**src/rtl/seq11_pattern_tx_if.sv**
```systemverilog
// Request/stream bundle between a frame requester and the "11" pattern transmitter.
// The master drives the frame request; the slave (transmitter) drives the stream and status.
interface seq11_pattern_tx_if #(
   parameter int WIDTH = 8,
   parameter int LEN_W = 4,
   parameter int CNT_W = 3
);
   logic             start;
   logic [WIDTH-1:0] pat;
   logic [LEN_W-1:0] len;
   logic             x;
   logic             x_valid;
   logic             busy;
   logic             done;
   logic [CNT_W-1:0] exp_cnt;

   modport master (output start, pat, len, input x, x_valid, busy, done, exp_cnt);
   modport slave  (input start, pat, len, output x, x_valid, busy, done, exp_cnt);
endinterface

```
**src/rtl/seq11_pattern_tx.sv**
```systemverilog
// Serial pattern transmitter feeding the "11" detector, LSB first, one bit per clock.
// Alongside the stream it keeps the golden count of overlapping "11" pairs sent in the frame.
module seq11_pattern_tx #(
   parameter int WIDTH = 8,
   parameter int LEN_W = 4,
   parameter int CNT_W = 3
) (
   input logic             clk,
   input logic             rst_b,
   seq11_pattern_tx_if.slave bus
);
   typedef enum logic [1:0] {IDLE, SHIFT, DONE} state_t;

   localparam logic [CNT_W-1:0] CNT_MAX = '1;
   localparam logic [LEN_W-1:0] LEN_MAX = LEN_W'(WIDTH);

   state_t           state;
   logic [WIDTH-1:0] shift_reg;
   logic [LEN_W-1:0] bits_left;
   logic             prev;
   logic             x_q;
   logic             x_valid_q;
   logic             busy_q;
   logic             done_q;
   logic [CNT_W-1:0] exp_cnt_q;
   logic [LEN_W-1:0] eff_len;

   always_comb begin
      eff_len = bus.len;
      if (bus.len > LEN_MAX) eff_len = LEN_MAX;
   end

   // The first bit is loaded onto x at the accepting edge so it appears one cycle
   // after start; bits_left counts the bits still waiting behind the one on x.
   // Each bit is scored against prev at the edge that ends its cycle.
   always_ff @(posedge clk or negedge rst_b) begin
      if (!rst_b) begin
         state     <= IDLE;
         shift_reg <= '0;
         bits_left <= '0;
         prev      <= 1'b0;
         x_q       <= 1'b0;
         x_valid_q <= 1'b0;
         busy_q    <= 1'b0;
         done_q    <= 1'b0;
         exp_cnt_q <= '0;
      end else begin
         case (state)
            IDLE: begin
               x_q       <= 1'b0;
               x_valid_q <= 1'b0;
               busy_q    <= 1'b0;
               done_q    <= 1'b0;
               if (bus.start) begin
                  exp_cnt_q <= '0;
                  prev      <= 1'b0;
                  shift_reg <= bus.pat >> 1;
                  if (eff_len == '0) begin
                     state     <= DONE;
                     done_q    <= 1'b1;
                     bits_left <= '0;
                  end else begin
                     state     <= SHIFT;
                     x_q       <= bus.pat[0];
                     x_valid_q <= 1'b1;
                     busy_q    <= 1'b1;
                     bits_left <= eff_len - 1'b1;
                  end
               end
            end
            SHIFT: begin
               if (x_q && prev && (exp_cnt_q != CNT_MAX)) exp_cnt_q <= exp_cnt_q + 1'b1;
               prev <= x_q;
               if (bits_left == '0) begin
                  state     <= DONE;
                  x_q       <= 1'b0;
                  x_valid_q <= 1'b0;
                  busy_q    <= 1'b0;
                  done_q    <= 1'b1;
               end else begin
                  x_q       <= shift_reg[0];
                  shift_reg <= shift_reg >> 1;
                  bits_left <= bits_left - 1'b1;
               end
            end
            DONE: begin
               state  <= IDLE;
               done_q <= 1'b0;
            end
            default: begin
               state     <= IDLE;
               x_q       <= 1'b0;
               x_valid_q <= 1'b0;
               busy_q    <= 1'b0;
               done_q    <= 1'b0;
            end
         endcase
      end
   end

   assign bus.x       = x_q;
   assign bus.x_valid = x_valid_q;
   assign bus.busy    = busy_q;
   assign bus.done    = done_q;
   assign bus.exp_cnt = exp_cnt_q;
endmodule

```
**src/flat_wrapper.sv**
```systemverilog
// flat-port wrapper written by rule: the top's interface ports become plain ports
module seq11_pattern_tx_flat 
#(
   parameter int WIDTH = 8,
   parameter int LEN_W = 4,
   parameter int CNT_W = 3
)
  (clk, rst_b, bus_start, bus_pat, bus_len, bus_x, bus_x_valid, bus_busy, bus_done, bus_exp_cnt);
  seq11_pattern_tx_if #(.WIDTH(WIDTH), .LEN_W(LEN_W), .CNT_W(CNT_W)) bus_i ();
  input logic clk;
  input logic rst_b;
  input wire logic [$bits(bus_i.start)-1:0] bus_start;
  input wire logic [$bits(bus_i.pat)-1:0] bus_pat;
  input wire logic [$bits(bus_i.len)-1:0] bus_len;
  output wire logic [$bits(bus_i.x)-1:0] bus_x;
  output wire logic [$bits(bus_i.x_valid)-1:0] bus_x_valid;
  output wire logic [$bits(bus_i.busy)-1:0] bus_busy;
  output wire logic [$bits(bus_i.done)-1:0] bus_done;
  output wire logic [$bits(bus_i.exp_cnt)-1:0] bus_exp_cnt;
  assign bus_i.start = bus_start;
  assign bus_i.pat = bus_pat;
  assign bus_i.len = bus_len;
  assign bus_x = bus_i.x;
  assign bus_x_valid = bus_i.x_valid;
  assign bus_busy = bus_i.busy;
  assign bus_done = bus_i.done;
  assign bus_exp_cnt = bus_i.exp_cnt;
  seq11_pattern_tx #(.WIDTH(WIDTH), .LEN_W(LEN_W), .CNT_W(CNT_W)) u_core (.clk(clk), .rst_b(rst_b), .bus(bus_i));
endmodule
```
**config.mk**
```make
export PLATFORM = ihp-sg13g2
export DESIGN_NAME = seq11_pattern_tx_flat
export DESIGN_NICKNAME = d
export VERILOG_FILES = /design/src/rtl/seq11_pattern_tx_if.sv /design/src/rtl/seq11_pattern_tx.sv /design/src/flat_wrapper.sv
export SDC_FILE = /design/constraint.sdc
export NUM_CORES = 1
export LEC_CHECK = 0
export BUFFER_PORTS_ARGS = -buffer_cell sg13g2_buf_2
export CAP_MARGIN = 40
export CORE_MARGIN = 35
export CORE_UTILIZATION = 49
export DETAILED_ROUTE_END_ITERATION = 10
export GPL_ROUTABILITY_DRIVEN = 0
export PLACE_DENSITY = 0.76
export SETUP_SLACK_MARGIN = 0.4
export SYNTH_ARGS = -nofsm -noshare
export SYNTH_HDL_FRONTEND = slang
export SYNTH_SLANG_ARGS = --single-unit
```
**constraint.sdc**
```tcl
create_clock -name clk -period 0.9 [get_ports clk]
set_input_delay 0.09 -clock clk [delete_from_list [all_inputs] [get_ports clk]]
set_output_delay 0.09 -clock clk [all_outputs]
set_load 0.005 [all_outputs]
```
==> results.rst, run 1 <==
.. list-table::
   :header-rows: 1

   * - Metric
     - Value
   * - Max Transition Viols Final
     - 0
   * - Cell area after layout
     - approximately 0.0027 mm²
   * - Number of DRC violations after detailed routing
     - 0
   * - Floorplan die width
     - approximately 130 µm
   * - Final HPWL DP
     - between 3 and 4 mm
   * - RSZ-0062 raised after global routing
     - true
   * - Detailed-route wire length per cell
     - 24.4 µm
   * - Library cell contributing the largest single delay on the critical path
     - dfrbpq_2
   * - Initial standard-cell utilization of the core
     - 0.514
   * - Worst Path Max Fanout
     - 6
   * - Drt first pass iters
     - 4
   * - Commonest register cell after synthesis
     - dfrbpq_1
   * - Combinational share of power
     - 0.420
   * - Area growth syn-to-layout
     - 35.3%
   * - Cell area reported after detailed placement
     - roughly 0.0023 mm²
   * - Count of state elements after synthesis
     - 20
   * - Shortest clock period the worst path allows after layout
     - roughly 0.9 ns
   * - Power density over cell area
     - about 1400 mW/mm²
   * - Worst clock skew on the final layout
     - ~0.0035 ns
   * - Synthesized Nets
     - 126
   * - Internal power consumption
     - roughly 0.0028 W
   * - Maximum level of the CTS H-tree
     - 2
   * - Switching part of the total
     - 0.275
   * - Data required time of the worst path
     - roughly 1 ns
   * - Number of max-fanout violations in the final report
     - 0
   * - Skew-Pair Late Insertion Delay
     - about 0.19 ns
   * - Clock sink count
     - 20
   * - All-Layer GR Usage
     - 0.0330
   * - Maximum operating frequency
     - around 1.1 GHz
   * - Cell-by-cell trace of the critical path
     - nand2b_2 > a21o_1 > nand2_2 > mux2_1
   * - Metal2 Wirelength
     - approximately 2.3 mm
   * - Setup violators final
     - 3
   * - Setup crit start kind
     - register
   * - Clock-pin slew of the registers on the worst-case setup and hold paths
     - around 0.060 ns
   * - Routed Metal3 length
     - around 1.9 mm
   * - Via count
     - 1059
   * - First-pass GRT wire length
     - roughly 6.5 mm
   * - Top post-synthesis cells by count
     - dfrbpq_1 (20), o21ai_1 (16), mux2_1 (12)
   * - Element type at the critical path end
     - register
   * - Area leader, netlist
     - dfrbpq_1
   * - Total number of nets in the final design
     - around 200
   * - Synth top area cells
     - dfrbpq_1 (50%), mux2_1 (11%), o21ai_1 (7.4%), a21oi_1 (2.8%), and2_1 (2.8%)
   * - Sequential cell area fraction in the yosys report
     - 0.497
   * - Count of buffer and inverter cells on the critical path
     - 0
   * - Die height
     - approximately 130 µm
   * - Post-synthesis cell type count
     - 25
   * - Reported leakage power
     - between 90 and 100 nW
   * - Dominant cell by count in the synthesized netlist
     - dfrbpq_1
   * - Clock network fraction of design power
     - 0.087
   * - Measured slew at the worst slew-check pin
     - 0.155 ns
   * - Critical Setup Path Class
     - register to register
   * - Metal4 wire length
     - approximately 280 µm
   * - Violated checks
     - negative setup slack
   * - Die area
     - roughly 0.018 mm²
   * - Cell Count, Final, Fillers Out
     - 183
   * - Row Count
     - 16
   * - Final hold violation count
     - 0
   * - Switching power of the nets
     - roughly 0.0011 W
   * - Vias in the first global route
     - between 1000 and 1500
   * - GR Metal2 Demand/Resource
     - 0.0858
   * - Summed instance area of the synthesized netlist
     - 0.00197 mm²
   * - Via/cell ratio
     - 5.79
   * - Port Buffers
     - 21
   * - Max_slew headroom
     - 0.938
   * - Final routed wirelength across all metal layers
     - 4.47 mm
   * - Tapcells
     - 0
   * - Run status
     - complete, but fails checks
   * - Number of buffers on the longest clock path
     - 2
   * - Fin worst setup slack
     - -0.00539 ns
   * - Area of the core
     - 0.00383 mm²
   * - Number of filler instances in the final layout
     - 178
   * - Num CTS Buffers
     - 5
   * - Count of synthesis-stage warnings from yosys
     - 1
   * - CP peak stage delay
     - about 0.20 ns
   * - Antenna Nets Post-Route
     - 0
   * - Number of flip-flops under the largest register name
     - 7
   * - # hold bufs at CTS
     - 0
   * - Power share of the sequential group
     - 0.492
   * - IO Pins
     - 22
   * - Area share of the leading cell type in the synthesized netlist
     - 0.497
   * - Gate family responsible for the most delay along the worst path
     - simple AND/OR/NAND/NOR gates
   * - Clock root buffer
     - buf_2
   * - CTS tree
     - built
   * - Cell count after synthesis
     - around 110
   * - Type of the worst min-delay path
     - input pin to register
   * - Ant. Diodes
     - 0
   * - Share of final-layout standard cells stronger than drive strength 1
     - 0.333
   * - Count of maximum capacitance violations
     - 0
   * - Most heavily used metal layer in global routing
     - Metal2
   * - 1st-iter DRT viols
     - 50
   * - Metal3 usage
     - 0.0499
   * - GRT Metal4 Usage
     - 0
   * - Remaining global-route overflow
     - 0
   * - Synthesized area per cell
     - 17.8 µm²
   * - Largest net degree at the start of global routing
     - 9
   * - Placed Cells
     - 153
   * - Worst IR drop on VDD
     - roughly 11000 µV
   * - Endpoint arrival time on the critical path
     - between 0.9 and 1 ns
   * - Antenna violations before repair
     - 0
   * - Final critical-path share of the clock period
     - 1.01
stage by stage:
stage / TNS [ns] / utilization / power (W) / setup WS [ns] / hold WS, ns
2_1_floorplan: 0 / - / 0.00276 / 0.0145 / 0.186
3_3_place_gp: -0.00285 / 0.598 / 0.00310 / -0.00285 / 0.264
3_5_place_dp: -0.0109 / 0.598 / 0.00314 / -0.00498 / 0.266
4_1_cts: 0 / 0.654 / 0.00362 / 0.00434 / 0.0555
5_1_grt: -0.881 / 0.696 / 0.00403 / -0.0760 / 0.0521
6_report: -0.00917 / 0.696 / 0.00383 / -0.00539 / 0.0571
final timing paths:
path	slack, ns	startpoint	end	cells after the start
worst max-delay path	-0.005	u_core.state[1]	u_core.shift_reg[0]	4
worst min-delay path	0.06	bus_pat[7]	u_core.shift_reg[6]	3
worst max register to register	-0.005	u_core.state[1]	u_core.shift_reg[0]	4
worst min register to register	0.30	u_core.bits_left[3]	u_core.bits_left[3]	2
max in group asynchronous	0.58	rst_b	u_core.bits_left[3]	2
min in group asynchronous	0.12	rst_b	u_core.shift_reg[3]	1
power by group through the flow:
stage / Clock, W / Combinational, W / Sequential [W]
floorplan: 0 / 0.000908 / 0.00185
global placement: 0 / 0.00124 / 0.00186
detailed placement: 0 / 0.00127 / 0.00187
CTS: 0.000344 / 0.00141 / 0.00187
global route: 0.000378 / 0.00174 / 0.00191
finish: 0.000335 / 0.00161 / 0.00188
metal layers:
layer / part of all wire / up-vias
Metal5: 0.00067 / -
Metal4: 0.062 / 2
Metal3: 0.42 / 43
Metal2: 0.52 / 467
Metal1: - / 547
worst reg2reg max path: cells and delay by family (launching register included):
kind            cells  stage delay (ns)
compound gates      1             0.17
mux                 1             0.18
simple gates        2             0.25
flops               1             0.20
cells by family (layout without fill, tap and decap cells):
family,count (synthesis),after routing,share of synthesized area
AND/OR/NAND/NOR,39,39,0.189
AO/OA/AOI/OAI,30,30,0.152
flip-flops,20,20,0.497
multiplexers,12,12,0.111
buffers and inverters,10,82,0.0516
cells in the final DEF, fill, tap and decap left out, drive strengths merged:
cell,count
dfrbpq,20
nand2,9
nand3,3
a221oi,1
a21oi,7
buf,76
mux2,12
nor3,4
a21o,3
inv,6
nand2b,4
o21ai,16
a22oi,3
nor2b,2
nor2,6
and2,6
nand3b,3
or4,1
nor4,1
repair_timing:
item,CTS,global route
endpoints found under the setup margin,27,27
pin swaps,6,3
setup buffers,15,7
gates resized for setup,15,13
final cells by class:
| type | count | area (µm²) | area share |
|---|---|---|---|
| Clock buffer | 8 | 67.1 | 0.0252 |
| Inverter | 6 | 34.5 | 0.0129 |
| Multi-Input combinational cell | 81 | 931 | 0.349 |
| Sequential cell | 20 | 994 | 0.373 |
| Timing Repair Buffer | 68 | 639 | 0.240 |
Power figures use the tool's default switching activity.
==> run 2: changes to the inputs <==
ABC_AREA = 1   (was default)
CORE_UTILIZATION = 50   (was 49)
PLACE_DENSITY = 0.77   (was 0.76)
==> results.rst, run 2 <==
.. list-table::
   :header-rows: 1

   * - Metric
     - Value
   * - Run status
     - finished clean
   * - 1st-iter DRT viols
     - 60
   * - Total number of nets in the final design
     - between 200 and 250
   * - Via count
     - between 1000 and 1500
   * - Layout Utilization
     - 0.763
   * - Maximum operating frequency
     - between 1 and 1.5 GHz
   * - Vias in the first global route
     - 1038
   * - Largest net degree at the start of global routing
     - 9
   * - Cell count after synthesis
     - approximately 140
   * - Setup Total Neg Slack
     - 0 ns
   * - Number of flip-flops under the largest register name
     - 7
   * - Synthesized area per cell
     - 13.9 µm²
   * - First-pass GRT wire length
     - ~6.5 mm
   * - Number of filler instances in the final layout
     - 158
   * - Number of max-fanout violations in the final report
     - 0
   * - Setup crit start kind
     - register
   * - Cell area after layout
     - about 0.0027 mm²
   * - Number of buffers on the longest clock path
     - 2
   * - IO Pins
     - 22
   * - Tapcells
     - 0
   * - Reported leakage power
     - roughly 75 nW
   * - Type of the worst min-delay path
     - input pin to register
   * - Endpoint arrival time on the critical path
     - roughly 0.95 ns
   * - Port Buffers
     - 21
   * - Data required time of the worst path
     - 0.98 ns
   * - Max_slew headroom
     - 0.935
   * - Placed Cells
     - between 150 and 200
   * - Metal4 wire length
     - between 150 and 200 µm
   * - Area share of the leading cell type in the synthesized netlist
     - 0.492
   * - Drt first pass iters
     - 4
   * - Final HPWL DP
     - 3.24 mm
   * - Remaining global-route overflow
     - 0
   * - Worst clock skew on the final layout
     - 0.0123 ns
   * - Antenna violations before repair
     - 0
   * - Post-synthesis cell type count
     - 19
   * - Count of buffer and inverter cells on the critical path
     - 3
   * - Uppermost signal routing layer after detailed routing
     - Metal4
   * - Detailed-route wire length per cell
     - between 20 and 25 µm
   * - Clock-pin slew of the registers on the worst-case setup and hold paths
     - about 0.070 ns
   * - Ant. Diodes
     - 0
   * - Gate family responsible for the most delay along the worst path
     - simple AND/OR/NAND/NOR gates
   * - Cell Count, Final, Fillers Out
     - between 150 and 200
   * - CP peak stage delay
     - roughly 0.22 ns
   * - Skew-Pair Late Insertion Delay
     - 0.20 ns
   * - Setup violators final
     - 0
   * - All-Layer GR Usage
     - 0.0328
   * - Power density over cell area
     - 1550 mW/mm²
   * - Share of final-layout standard cells stronger than drive strength 1
     - 0.404
   * - Top post-synthesis cells by count
     - nand2_1 (45), dfrbpq_1 (20), nand3_1 (17)
   * - Worst Path Max Fanout
     - 8
   * - Synthesized Nets
     - between 150 and 200
   * - Count of state elements after synthesis
     - 20
   * - Die height
     - about 130 µm
   * - Clock root buffer
     - buf_2
   * - Max Transition Viols Final
     - 0
   * - Count of synthesis-stage warnings from yosys
     - 1
   * - Dominant cell by count in the synthesized netlist
     - nand2_1
   * - Final critical-path share of the clock period
     - 0.966
   * - RSZ-0062 raised after global routing
     - true
   * - Area of the core
     - around 0.0036 mm²
   * - Metal2 Wirelength
     - roughly 2.5 mm
   * - Routed Metal3 length
     - about 1.8 mm
   * - Initial standard-cell utilization of the core
     - 0.559
   * - Die area
     - 0.0177 mm²
   * - Shortest clock period the worst path allows after layout
     - 0.870 ns
   * - Element type at the critical path end
     - register
   * - CTS tree
     - built
   * - CP most frequent cell
     - nand2_2
   * - Floorplan die width
     - between 100 and 150 µm
   * - Maximum level of the CTS H-tree
     - 2
   * - Antenna Nets Post-Route
     - 0
   * - Final hold violation count
     - 0
   * - Final routed wirelength across all metal layers
     - 4.52 mm
   * - Sequential cell area fraction in the yosys report
     - 0.492
   * - Summed instance area of the synthesized netlist
     - about 0.002 mm²
   * - Area growth syn-to-layout
     - 36.6%
   * - Commonest register cell after synthesis
     - dfrbpq_1
   * - Worst IR drop on VDD
     - 11800 µV
   * - Library cell contributing the largest single delay on the critical path
     - dfrbpq_2
   * - Highest-count cells in the layout ignoring fill and taps
     - nand2_1 (29), buf_2 (29), nand2_2 (19), buf_1 (19), nand3_1 (17)
   * - Row Count
     - 15
   * - Fin worst setup slack
     - about 0.030 ns
   * - Area leader, netlist
     - dfrbpq_1
   * - Num CTS Buffers
     - 5
   * - Clock sink count
     - 20
   * - Number of DRC violations after detailed routing
     - 0
   * - Post-Place Setup Slack
     - -0.0122 ns
   * - Synth top area cells
     - dfrbpq_1 (49%), nand2_1 (16%), nand3_1 (7.7%), nand2b_1 (5.5%), o21ai_1 (5.0%)
   * - Critical Setup Path Class
     - register to register
   * - Measured slew at the worst slew-check pin
     - 0.163 ns
   * - Cell area reported after detailed placement
     - around 0.0023 mm²
   * - Cell-by-cell trace of the critical path
     - inv_2 > nand3_1 > buf_2 > buf_8 > nand2_2 > nand2_2 > nand2_2
   * - Count of maximum capacitance violations
     - 0
   * - Via/cell ratio
     - about 5.5
-- run 2: changes by cell type in the layout (fill, tap and decap cells not counted), moves of 6 or more --
cell	delta
nand2_2	+15
buf_1	-20
mux2_1	-12
nand3_1	+14
nand2b_1	+9
a21oi_1	-6
nand2_1	+24
-- run 2: cell type report --
cell class	count	area [µm²]	area share
Inverter	14	96.2	0.0353
Multi-Input combinational cell	104	954	0.351
Sequential cell	20	996	0.366
Timing Repair Buffer	52	608	0.223
Clock buffer	8	67.1	0.0247
-- run 2: report_power, final --
part | internal [W] | total, W | switching, W
Combinational | 0.00101 | 0.00196 | 0.000946
Sequential | 0.00175 | 0.00193 | 0.000173
Clock | 0.000148 | 0.000344 | 0.000196
Total | 0.00291 | 0.00423 | 0.00132
-- run 2: path summary, 6_finish.rpt --
kind | from | cells past startpoint | to | slack (ns)
worst min register to register | u_core.bus.done | 2 | u_core.bus.done | 0.30
worst min-delay path | bus_pat[7] | 3 | u_core.shift_reg[6] | 0.06
worst max-delay path | u_core.state[1] | 7 | u_core.bus.exp_cnt[1] | 0.03
max in group asynchronous | rst_b | 2 | u_core.bus.x_valid | 0.57
min in group asynchronous | rst_b | 1 | u_core.shift_reg[4] | 0.12
worst max register to register | u_core.state[1] | 7 | u_core.bus.exp_cnt[1] | 0.03
-- run 2: cell families (layout without fill, tap and decap cells) --
logic type	after synthesis	count (layout)	share of synthesized area
buf+inv	19	74	0.0665
xor+xnor	1	1	0.00729
simple gates	88	88	0.364
flops	20	20	0.492
compound gates	15	15	0.0701
-- run 2: stage by stage --
stage / total power, W / hold slack (ns)
global route: 0.00447 / 0.0391
CTS: 0.00386 / 0.0565
global placement: 0.00317 / 0.267
floorplan: 0.00286 / 0.187
finish: 0.00423 / 0.0580
detailed placement: 0.00323 / 0.267
-- run 2: metal layers --
metal / GRT usage / vias to the layer above
Metal1: - / 579
Metal2: 0.0833 / 467
Metal3: 0.0510 / 35
Metal4: 0 / 0
Metal5: 0 / -
-- run 2: repair_timing --
item,4_1_cts,5_1_grt
hold buffers,0,0
pin swaps,7,4
setup endpoints to repair,27,27
setup buffers,9,7
gates resized for setup,26,23
-- run 2: worst register-to-register path: cells and delay by family (launching register included) --
family,cells,stage delay (ns)
buf+inv,3,0.26
flops,1,0.22
simple gates,4,0.29
